## src/rtl/bankgroup_cmd_scheduler.sv

```systemverilog
// bankgroup_cmd_scheduler
//
// Drives the one-hot DDR command bus of a single BankGroup. Two requesters
// are arbitrated round-robin. Each accepted request becomes one closed-page
// access: ACT, tRCD wait, BL-beat RD/WR burst, recovery (tRTP/tWR), PR, tRP.
//
// Ports
//   clk, reset_n    clock, asynchronous active-low reset
//   halt            freeze everything (shared with the BankGroup)
//   req_valid/write per-requester valid and direction (1 = write)
//   req_ba/row/col  per-requester address, requester i at [i*W +: W]
//   req_ready       combinational grant, accept on valid & ready at an edge
//   commands        one-hot bus: [18] ACT, [7] PR, [5] RD, [1] WR
//   ba/row/column   address for the current command, 0 otherwise
//   busy            access in progress (state != IDLE)
//   done            one-cycle pulse to the owner during the PR cycle
module bankgroup_cmd_scheduler #(
    parameter int unsigned BAWIDTH   = 2,
    parameter int unsigned ADDRWIDTH = 17,
    parameter int unsigned COLWIDTH  = 10,
    parameter int unsigned BL        = 8,
    parameter int unsigned T_RCD     = 3,
    parameter int unsigned T_RTP     = 2,
    parameter int unsigned T_WR      = 4,
    parameter int unsigned T_RP      = 3
) (
    input  logic                     clk,
    input  logic                     reset_n,
    input  logic                     halt,
    input  logic [1:0]               req_valid,
    input  logic [1:0]               req_write,
    input  logic [2*BAWIDTH-1:0]     req_ba,
    input  logic [2*ADDRWIDTH-1:0]   req_row,
    input  logic [2*COLWIDTH-1:0]    req_col,
    output logic [1:0]               req_ready,
    output logic [18:0]              commands,
    output logic [BAWIDTH-1:0]       ba,
    output logic [ADDRWIDTH-1:0]     row,
    output logic [COLWIDTH-1:0]      column,
    output logic                     busy,
    output logic [1:0]               done
);

    // Counter is wide enough for timing parameters and BL up to 255.
    localparam int unsigned CntW = 8;

    // Terminal counts for each wait state; the counter restarts at 0 on entry.
    // A state whose length would be zero is skipped entirely (Has* flags).
    localparam logic [CntW-1:0] RcdLast   = CntW'(T_RCD - 2);
    localparam logic [CntW-1:0] BurstLast = CntW'(BL - 1);
    localparam logic [CntW-1:0] RtpLast   = CntW'(T_RTP - 2);
    localparam logic [CntW-1:0] WrLast    = CntW'(T_WR - 2);
    localparam logic [CntW-1:0] RpLast    = CntW'(T_RP - 2);
    localparam bit HasRcd = (T_RCD > 1);
    localparam bit HasRtp = (T_RTP > 1);
    localparam bit HasWr  = (T_WR > 1);
    localparam bit HasRp  = (T_RP > 1);

    typedef enum logic [2:0] {
        StIdle,
        StAct,
        StRcd,
        StBurst,
        StRecov,
        StPre,
        StRp
    } state_e;

    state_e                 state_q, state_d;
    logic [CntW-1:0]        cnt_q, cnt_d;
    logic                   owner_q, owner_d;
    logic                   rr_last_q, rr_last_d;
    logic                   wr_q, wr_d;
    logic [BAWIDTH-1:0]     ba_q, ba_d;
    logic [ADDRWIDTH-1:0]   row_q, row_d;
    logic [COLWIDTH-1:0]    col_q, col_d;
    logic                   sel;

    // Next-state, grant and request latching.
    always_comb begin
        state_d   = state_q;
        cnt_d     = cnt_q;
        owner_d   = owner_q;
        rr_last_d = rr_last_q;
        wr_d      = wr_q;
        ba_d      = ba_q;
        row_d     = row_q;
        col_d     = col_q;
        req_ready = 2'b00;
        sel       = 1'b0;

        // On a tie the requester that did not win last time is granted.
        if (state_q == StIdle && !halt) begin
            req_ready[0] = req_valid[0] && (!req_valid[1] || rr_last_q != 1'b0);
            req_ready[1] = req_valid[1] && (!req_valid[0] || rr_last_q != 1'b1);
        end

        if (!halt) begin
            case (state_q)
                StIdle: begin
                    if (|req_ready) begin
                        sel       = req_ready[1];
                        owner_d   = sel;
                        rr_last_d = sel;
                        wr_d      = req_write[sel];
                        ba_d      = sel ? req_ba[BAWIDTH +: BAWIDTH] : req_ba[0 +: BAWIDTH];
                        row_d     = sel ? req_row[ADDRWIDTH +: ADDRWIDTH]
                                        : req_row[0 +: ADDRWIDTH];
                        col_d     = sel ? req_col[COLWIDTH +: COLWIDTH] : req_col[0 +: COLWIDTH];
                        cnt_d     = '0;
                        state_d   = StAct;
                    end
                end
                StAct: begin
                    cnt_d   = '0;
                    state_d = HasRcd ? StRcd : StBurst;
                end
                StRcd: begin
                    if (cnt_q == RcdLast) begin
                        cnt_d   = '0;
                        state_d = StBurst;
                    end else begin
                        cnt_d = cnt_q + CntW'(1);
                    end
                end
                StBurst: begin
                    // cnt_q is the beat index while bursting.
                    if (cnt_q == BurstLast) begin
                        cnt_d   = '0;
                        state_d = (wr_q ? HasWr : HasRtp) ? StRecov : StPre;
                    end else begin
                        cnt_d = cnt_q + CntW'(1);
                    end
                end
                StRecov: begin
                    if (cnt_q == (wr_q ? WrLast : RtpLast)) begin
                        cnt_d   = '0;
                        state_d = StPre;
                    end else begin
                        cnt_d = cnt_q + CntW'(1);
                    end
                end
                StPre: begin
                    cnt_d   = '0;
                    state_d = HasRp ? StRp : StIdle;
                end
                StRp: begin
                    if (cnt_q == RpLast) begin
                        cnt_d   = '0;
                        state_d = StIdle;
                    end else begin
                        cnt_d = cnt_q + CntW'(1);
                    end
                end
                default: begin
                    cnt_d   = '0;
                    state_d = StIdle;
                end
            endcase
        end
    end

    // Outputs are decoded from registered state only, so an asynchronous
    // reset clears the bus immediately and halt holds it unchanged.
    always_comb begin
        commands = '0;
        ba       = '0;
        row      = '0;
        column   = '0;
        done     = 2'b00;
        busy     = (state_q != StIdle);
        case (state_q)
            StAct: begin
                commands[18] = 1'b1;
                ba           = ba_q;
                row          = row_q;
            end
            StBurst: begin
                if (wr_q) begin
                    commands[1] = 1'b1;
                end else begin
                    commands[5] = 1'b1;
                end
                ba     = ba_q;
                row    = row_q;
                column = col_q + COLWIDTH'(cnt_q);  // wraps modulo 2^COLWIDTH
            end
            StPre: begin
                commands[7]    = 1'b1;
                ba             = ba_q;
                done[owner_q]  = 1'b1;
            end
            default: begin
            end
        endcase
    end

    always_ff @(posedge clk or negedge reset_n) begin
        if (!reset_n) begin
            state_q   <= StIdle;
            cnt_q     <= '0;
            owner_q   <= 1'b0;
            rr_last_q <= 1'b1;
            wr_q      <= 1'b0;
            ba_q      <= '0;
            row_q     <= '0;
            col_q     <= '0;
        end else begin
            state_q   <= state_d;
            cnt_q     <= cnt_d;
            owner_q   <= owner_d;
            rr_last_q <= rr_last_d;
            wr_q      <= wr_d;
            ba_q      <= ba_d;
            row_q     <= row_d;
            col_q     <= col_d;
        end
    end

endmodule

```

## config.mk

```make
export PLATFORM = ihp-sg13g2
export DESIGN_NAME = bankgroup_cmd_scheduler
export DESIGN_NICKNAME = d
export VERILOG_FILES = /design/src/rtl/bankgroup_cmd_scheduler.sv
export SDC_FILE = /design/constraint.sdc
export NUM_CORES = 1
export LEC_CHECK = 0
export BUFFER_PORTS_ARGS = -buffer_cell sg13g2_buf_2
export CAP_MARGIN = 20
export CORE_MARGIN = 24
export CORE_UTILIZATION = 51
export CTS_CLUSTER_DIAMETER = 50
export CTS_CLUSTER_SIZE = 7
export DETAILED_ROUTE_END_ITERATION = 10
export PLACE_DENSITY = 0.78
export SYNTH_ARGS = -nofsm -noshare
export SYNTH_HDL_FRONTEND = slang
export SYNTH_SLANG_ARGS = --single-unit
```

## constraint.sdc

```tcl
create_clock -name clk -period 1.5 [get_ports clk]
set_clock_uncertainty 0.15 [all_clocks]
set_input_delay 0.225 -clock clk [delete_from_list [all_inputs] [get_ports clk]]
set_output_delay 0.225 -clock clk [all_outputs]
set_load 0.05 [all_outputs]
```

==> flow_summary.toml, run 1 <==
[run_status]
outcome = "finished with violations"
violations = "setup timing"

[finish]
drive_gt1_share_pct = 33.33
area_growth_pct = 36.56
final_cell_area_um2 = 7007
antenna_cells = 0
nets = 590

[sta]
setup_viol = 8
worst_slew_margin_rel_pct = 89.41
finalCritPeriodShare_pct = 113.8
layout_setup_ws_ps = -206.6
grt_setup_unrepaired = "true"
timing.fmax_ghz = 0.5860
slew_viol_final = 0
period_needed_ps = 1707
hold_viol_final = 0
worst_pin_slew_ps = 265.5
setup-tns-final_ps = -1072
fanout_violations = 0

[placement]
routabilityCongestion = 0.5729
io_buffers = 102
hpwl_mm = 11.00
post_dp_cell_area_um2 = 6196

[floorplan]
rows = 25
initial_core_util_pct = 54.38
die_w_um = 148.3
core_um2 = 9435
io_pins = 118
taps = 0
die_area_um2 = 21990
die_h_um = 148.3

[synth]
ys_ff_latch = 43
syn_inst = 366
yosysSeqAreaShare_pct = 41.06
synth.distinct_cells = 32
syn_avg_cell_area_um2 = 14.02
synth_top_flop_cell = "dfrbpq_1"
syn_area_um2 = 5131
yosysWarnings = 1

[setup_path]
crit_required_ps = 1120
arrival_ps = 1330
crit_path_end_kind = "output pin"
start_kind = "register"
worst_path_largest_cell_delay_ps = 250
crit_family = "compound AO/OA/AOI/OAI gates"
cp_cell_sequence = "nand2_1, o21ai_1, a21o_1, a221oi_1, mux2_1, buf_8"
crit_path_top_delay_cell = "dfrbpq_1"
critPathKind = "reg -> out"
timing.reg2reg.setup_slack_ps = -10
crit_buf_inv = 1
critPathMaxFanout = 6

[power_and_ir_drop]
power_leakage_nw = 207.1
peakVddDrop_mv = 10.44
power_density_nw_per_um2 = 833.9

[clock_tree]
hold_buffers = 0
clock_sinks = 43
htreeDepth = 3
numCtsBuffers = 9
cts.clk_slew.worst_paths_ps = 50
cts_root_buf = "buf_4"
cts_tree = "built"
clock_path_buffers = 2
clock_latency_ps = 220

[route]
first_pass_iters = 4
antenna_left = 0
drtIter0Drc = 224
wl_metal4_um = 784
post_drt_wl_per_cell_um = 26.37
vias = 3075
drc = 0
routed_wl_mm = 13.92
dr_wl_metal3_mm = 5.834
drt-metal2-wl_mm = 7.306
viasPerCell = 5.824

[grt]
grt_pass1_vias = 3023
grt_max_degree = 9
grt_pass1_wl_mm = 20.07
antenna_found_initial = 0
grt_use_total_pct = 8.241
grt_overflow = 0

[flow_run]
cap_violations = 0

[worst_hold_path]
hold_path_class = "in -> reg"
-- power by group --
group | total (W) | internal, W | switching, W
combinational | 0.00289 | 0.00122 | 0.00167
sequential | 0.00246 | 0.00222 | 0.000241
clock | 0.000487 | 0.000231 | 0.000256
-- synth_stat cells, types with 4 or more instances --
cell type  instances  area share, %
mux2_1             4            1.4
a21oi_1           18            3.2
buf_8              4            1.8
a221oi_1           5            1.4
nand2b_1           5           0.88
xnor2_1            9            2.5
buf_1             23            3.3
a22oi_1           35            7.4
o21ai_1           24            4.2
buf_2              9            1.6
and2_1            31            5.5
nand2_1           77             11
inv_1             10            1.1
nor2_1            24            3.4
or2_1              6            1.1
nor3_1            10            1.8
nand3_1            6            1.1
dfrbpq_1          43             41
-- kinds of logic (layout without fill, tap and decap cells) --
kind of cell | after synthesis | after routing | share of synthesized area, %
compound gates | 86 | 86 | 17.27
xor+xnor | 12 | 12 | 3.396
buf+inv | 49 | 197 | 9.196
flops | 43 | 43 | 41.06
mux | 4 | 4 | 1.415
other cells | 1 | 15 | 0.1415
simple gates | 171 | 171 | 27.52
-- metal layers --
metal   share of wire [%]  vias up  global-route usage, %
Metal3                 42      109                  12.31
Metal2                 52     1390                  21.31
Metal4                5.6        0                 0.4408
Metal1                  -     1576                      -
Metal5                  0        -                      0
-- cells in the final DEF, fill, tap and decap left out, types with 2 or more instances in the layout --
master	count
dfrbpq_2	15
a22oi_1	35
and2_2	3
nand3_1	6
nand2_1	73
xor2_1	3
mux2_1	4
buf_1	44
and3_1	2
a21o_1	3
and2_1	28
nor3_1	8
a221oi_1	5
nand2_2	4
tielo	15
nor2_1	21
nor4_2	2
buf_4	21
o21ai_1	24
nor3_2	2
a21oi_1	13
nor2_2	3
a21oi_2	6
nor2b_1	2
buf_2	92
xnor2_1	9
dfrbpq_1	28
inv_1	14
buf_8	25
nand2b_1	5
or2_1	6
-- worst paths after layout --
kind | from | cells after the start | endpoint
worst max-delay path | col_q[2] | 6 | column[6]
worst min-delay path | req_row[8] | 3 | row_q[8]
worst max register to register | state_q[0] | 8 | col_q[3]
worst min register to register | ba_q[1] | 2 | ba_q[1]
max in group asynchronous | reset_n | 3 | col_q[6]
min in group asynchronous | reset_n | 1 | col_q[2]
-- worst register-to-register path, delay by kind of cell (launching register included) --
| family | cells | stage delay [ps] |
|---|---|---|
| AO/OA/AOI/OAI | 1 | 110 |
| buffers and inverters | 4 | 390 |
| flip-flops | 1 | 190 |
| AND/OR/NAND/NOR | 3 | 540 |
-- registers in the layout (all words and copies together), names as in the netlist --
register / count
ba_q: 2
cnt_q: 8
col_q: 10
owner_q: 1
row_q: 17
rr_last_q: 1
state_q: 3
wr_q: 1
-- area by class of cell --
cell class | count | area, µm²
Clock inverter | 5 | 27.22
Timing Repair Buffer | 173 | 1918
Clock buffer | 9 | 130.6
Tie cell | 15 | 108.9
Inverter | 10 | 56.25
Multi-Input combinational cell | 273 | 2633
Sequential cell | 43 | 2134
Fill cell | 445 | 2428
-- stage by stage --
step / hold WS (ps) / util (%) / setup slack, ps / power [W] / std cells
2_1_floorplan: 109.6 / - / 8.032 / 0.004122 / 380
3_3_place_gp: 118.7 / 65.67 / 55.37 / 0.004736 / 495
3_5_place_dp: 124.9 / 65.67 / -7.139 / 0.004799 / 495
4_1_cts: 27.07 / 69.71 / -194.4 / 0.005440 / 515
5_1_grt: 12.27 / 74.27 / -307.4 / 0.006185 / 528
6_report: 44.23 / 74.27 / -206.6 / 0.005843 / 528
-- timing repair --
item | in CTS | in global routing
setup endpoints to repair | 30 | 34
endpoints found under the hold margin | 0 | 0
setup buffers | 6 | 15
pin swaps | 11 | 18
resized for setup | 40 | 61
Note: power is estimated with default switching activity, not from simulation.
==> run 2: changes to the inputs <==
--- a/config.mk
+++ b/config.mk
@@ -12,7 +12,7 @@
 export CTS_CLUSTER_DIAMETER = 50
 export CTS_CLUSTER_SIZE = 7
 export DETAILED_ROUTE_END_ITERATION = 10
-export PLACE_DENSITY = 0.78
+export PLACE_DENSITY = 0.92
 export SYNTH_ARGS = -nofsm -noshare
 export SYNTH_HDL_FRONTEND = slang
 export SYNTH_SLANG_ARGS = --single-unit
==> run 2 against run 1 <==
Against the previous run: the run still ends with setup timing unresolved; sequential share of layout area up 0.74 points; clock power up 1%; critical endpoint is now column[4]; utilization is 2.1 points lower; total power decreased by 2.8%; non-clock buffer count increased by 1; setup slack got worse by 13 ps; critical path type unchanged; combinational power decreased by 5%; cell area is 2.8% lower; critical path depth is 1 higher.
==> flow_summary.toml, run 2 (same netlist as run 1, synthesis figures left out) <==
[placement]
io_buffers = 102
post_dp_cell_area_um2 = 6205
routabilityCongestion = 0.6239
hpwl_mm = 11.18
dp_slack_ps = -5.896

[power_and_ir_drop]
peakVddDrop_mv = 12.83
p_total_w = 0.005678
power_leakage_nw = 213.3
power_density_nw_per_um2 = 833.6

[setup_path]
arrival_ps = 1340
crit_buf_inv = 2
crit_path_top_delay_cell = "o21ai_1"
critPathMaxFanout = 4
start_kind = "register"
cp_cell_sequence = "a22oi_1, o21ai_1, buf_1, a21oi_1, o21ai_1, mux2_1, buf_8"
crit_family = "compound AO/OA/AOI/OAI gates"
critPathKind = "reg -> out"
worst_path_largest_cell_delay_ps = 220
reg2reg_depth = 6
crit_path_frequent_cell = "o21ai_1"
reg2reg_to = "cnt_q[7]"
r2r-start = "cnt_q[2]"
timing.reg2reg.setup_slack_ps = 110
crit_path_end_kind = "output pin"
crit_required_ps = 1120

[grt]
grt_pass1_wl_mm = 20.43
grt_overflow = 0
grt_max_degree = 9
grt_pass1_vias = 3095
grt_use_total_pct = 8.347
antenna_found_initial = 0

[sta]
timing.fmax_ghz = 0.5815
grt_setup_unrepaired = "true"
slew_viol_final = 0
finalCritPeriodShare_pct = 114.6
hold_ws_ps = 35.53
worst_slew_margin_rel_pct = 90.60
worst_pin_slew_ps = 235.6
fanout_violations = 0
setup_viol = 7
period_needed_ps = 1720
layout_setup_ws_ps = -219.5
hold_viol_final = 0

[clock_tree]
hold_buffers = 0
cts.clk_slew.worst_paths_ps = 50
clock_path_buffers = 2
clock_sinks = 43
cts_tree = "built"
numCtsBuffers = 9
clock_latency_ps = 230
cts_root_buf = "buf_4"
htreeDepth = 3

[finish]
area_growth_pct = 32.74
nets = 591
largest_reg_flops = 17
top_regs = "row_q: 17 flops, col_q: 10 flops, cnt_q: 8 flops"
final_cell_area_um2 = 6811
fillCellCount = 455
largest-register = "row_q"
final_cell_mix = "buf_2, nand2_1, buf_1"
drive_gt1_share_pct = 28.92
antenna_cells = 0
final_common_cell = "buf_2"

[run_status]
violations = "setup timing"
outcome = "finished with violations"

[floorplan]
die_h_um = 148.3
initial_core_util_pct = 54.38
rows = 25
io_pins = 118
core_um2 = 9435
die_w_um = 148.3
die_area_um2 = 21990
taps = 0

[route]
routed_wl_mm = 13.92
post_drt_wl_per_cell_um = 26.31
vias = 3059
drtIter0Drc = 248
antenna_left = 0
viasPerCell = 5.783
first_pass_iters = 4
drc = 0

[flow_run]
cap_violations = 0

[worst_hold_path]
holdPathStages = 3
hp-start = "req_row[5]"
worstHoldEndpoint = "row_q[5]"
hold_path_class = "in -> reg"
==> run 2: worst min-delay path, stage by stage <==
cell and delay (ps):
buf_2 50, a22oi_1 40, nand2_1 40
==> run 2: power breakdown <==
| group | switching [W] | total [W] | internal, W |
|---|---|---|---|
| registers | 0.000227 | 0.00244 | 0.00221 |
| clock network | 0.000262 | 0.000493 | 0.000230 |
| logic | 0.00164 | 0.00275 | 0.00111 |
==> run 2: cell type report <==
cell class                      count  area [µm²]  area share [%]
Clock buffer                        9       130.6           1.918
Inverter                           10       56.25          0.8258
Timing Repair Buffer              174        1764           25.89
Sequential cell                    43        2125           31.19
Clock inverter                      5       27.22          0.3996
Multi-Input combinational cell    273        2600           38.17
Tie cell                           15       108.9           1.598
==> run 2: metal layers <==
metal	vias up	GRT usage (%)	wire, µm
Metal1	1572	-	-
Metal3	103	13.92	6301
Metal5	-	0	0
Metal4	0	0.2099	562
Metal2	1384	19.92	7053
==> run 2: metrics by stage <==
stage                     setup TNS, ps  cells  util [%]
after floorplan                       0    380         -
after global placement                0    500     65.77
after detailed placement         -5.896    500     65.77
after CTS                         -1082    520     69.13
after global routing              -1912    529     72.19
final                             -1130    529     72.19
==> run 2: worst max path at each step <==
stage               startpoint         to  slack (ps)  depth (start not counted)
finish                col_q[1]  column[4]        -220                          7
global route          cnt_q[1]  column[4]        -310                          7
CTS                   cnt_q[1]  column[4]        -190                          7
detailed placement    cnt_q[1]  column[9]          -6                          6
global placement      cnt_q[1]  column[9]          40                          6
floorplan             cnt_q[1]  column[6]           8                          6
==> run 2: what timing repair did <==
item                       CTS  global route
gates resized for setup     24            43
setup buffers                6             9
setup endpoints to repair   26            35
pin swaps                   10            11
==> run 3: changes to the inputs <==
--- a/config.mk
+++ b/config.mk
@@ -8,11 +8,12 @@
 export BUFFER_PORTS_ARGS = -buffer_cell sg13g2_buf_2
 export CAP_MARGIN = 20
 export CORE_MARGIN = 24
-export CORE_UTILIZATION = 51
+export CORE_UTILIZATION = 52
+export CTS_BUF_LIST = sg13g2_buf_4
 export CTS_CLUSTER_DIAMETER = 50
 export CTS_CLUSTER_SIZE = 7
 export DETAILED_ROUTE_END_ITERATION = 10
-export PLACE_DENSITY = 0.92
+export PLACE_DENSITY = 0.93
 export SYNTH_ARGS = -nofsm -noshare
 export SYNTH_HDL_FRONTEND = slang
 export SYNTH_SLANG_ARGS = --single-unit
==> run 3 against run 2 <==
Against the previous run: the run still ends with setup timing unresolved; setup slack better by 26 ps; global-route usage down 0.057 points; critical endpoint is now column[6]; combinational power shrank 6%; sequential share of layout area rose by 0.72 points; fmax rose by 1.5%.
==> flow_summary.toml, run 3 (same netlist as run 1, synthesis figures left out) <==
[worst_hold_path]
holdPathStages = 3
hold_path_class = "in -> reg"

[power_and_ir_drop]
power_leakage_nw = 215.6
power_density_nw_per_um2 = 831.8
peakVddDrop_mv = 24.52
p_total_w = 0.005533

[grt]
grt_overflow = 0
grt_max_degree = 9
antenna_found_initial = 0
grtUsagemetal4_pct = 0.1481
grt_pass1_vias = 2979
use_metal2_pct = 22.13
grt_use_total_pct = 8.290
grt_busiest_layer = "Metal2"
grt_use_metal3_pct = 12.08
grt_pass1_wl_mm = 20.09

[finish]
final_common_cell = "buf_2"
final_cell_mix = "buf_2, nand2_1, buf_1"
antenna_cells = 0
stdcell_count = 523
drive_gt1_share_pct = 29.06
utilization_pct = 71.18
nets = 585
area_growth_pct = 29.63
largest_reg_flops = 17
largest-register = "row_q"
top_regs = "row_q: 17 flops, col_q: 10 flops, cnt_q: 8 flops"

[clock_tree]
clock_sinks = 43
clock_latency_ps = 230
numCtsBuffers = 9
htreeDepth = 3
clock_path_buffers = 2
cts_tree = "built"
cts.clk_slew.worst_paths_ps = 50
cts_root_buf = "buf_4"

[floorplan]
core_um2 = 9344
die_w_um = 147.3
rows = 25
taps = 0
die_h_um = 147.3
io_pins = 118
die_area_um2 = 21710
initial_core_util_pct = 54.91

[setup_path]
arrival_ps = 1320
reg2reg_depth = 9
start_kind = "register"
crit_required_ps = 1120
critPathMaxFanout = 5
crit_path_end_kind = "output pin"
critPathKind = "reg -> out"

[flow_run]
cap_violations = 0

[sta]
setup-tns-final_ps = -1087
hold_ws_ps = 45.05
worst_slew_margin_rel_pct = 91.51
layout_setup_ws_ps = -193.9
hold_viol_final = 0
period_needed_ps = 1694
grt_setup_unrepaired = "true"
worst_pin_slew_ps = 213.0
timing.fmax_ghz = 0.5904
slew_viol_final = 0
fanout_violations = 0
setup_viol = 13
finalCritPeriodShare_pct = 112.9

[route]
drc = 0
viasPerCell = 5.826
drtIter0Drc = 335
first_pass_iters = 4
antenna_left = 0
post_drt_wl_per_cell_um = 26.11
routed_wl_mm = 13.66
vias = 3047

[placement]
routabilityCongestion = 0.5888
dp_cells = 495
hpwl_mm = 11.08
io_buffers = 102

[run_status]
outcome = "finished with violations"
violations = "setup timing"
run 3: metrics by stage:
stage,area [µm²],setup WS [ps]
2_1_floorplan,5242,8.032
4_1_cts,6506,-237.2
6_report,6652,-193.9
3_5_place_dp,6154,-18.53
5_1_grt,6652,-284.9
3_3_place_gp,6154,18.96
run 3: critical path, cell delays in order, from the launching register on:
cell and delay, ps:
dfrbpq_2 200, a22oi_1 110, o21ai_1 80, buf_2 110, a21o_1 120, a221oi_1 170
mux2_1 210, buf_4 110
run 3: area by class of cell:
class                           instances  area [µm²]
Sequential cell                        43        2123
Fill cell                             445        2693
Multi-Input combinational cell        273        2596
Clock inverter                          5       27.22
Tie cell                               15       108.9
Inverter                               10       54.43
Clock buffer                            9       130.6
Timing Repair Buffer                  168        1611
run 3: final timing paths:
path,startpoint,to,slack (ps)
worst max-delay path,cnt_q[1],column[6],-190
worst min-delay path,req_row[11],row_q[11],50
worst max register to register,state_q[0],col_q[2],20
worst min register to register,row_q[11],row_q[11],130
max in group asynchronous,reset_n,col_q[2],760
min in group asynchronous,reset_n,col_q[4],90
run 3: routing by layer:
metal	wire length, µm	vias to the layer above
Metal1	-	1563
Metal2	7155	1355
Metal3	5651	125
Metal4	819	4
Metal5	30	-
run 3: report_power, final:
part | switching [W] | internal [W]
sequential | 0.000239 | 0.00221
clock | 0.000263 | 0.000231
combinational | 0.00159 | 0.000997
total | 0.00210 | 0.00344
run 3: what timing repair did:
action                     4_1_cts  5_1_grt
hold buffers                     0        0
setup buffers                    2       12
setup endpoints to repair       30       41
gates resized for setup         36       17
pin swaps                        8        8
hold endpoints to repair         0        0
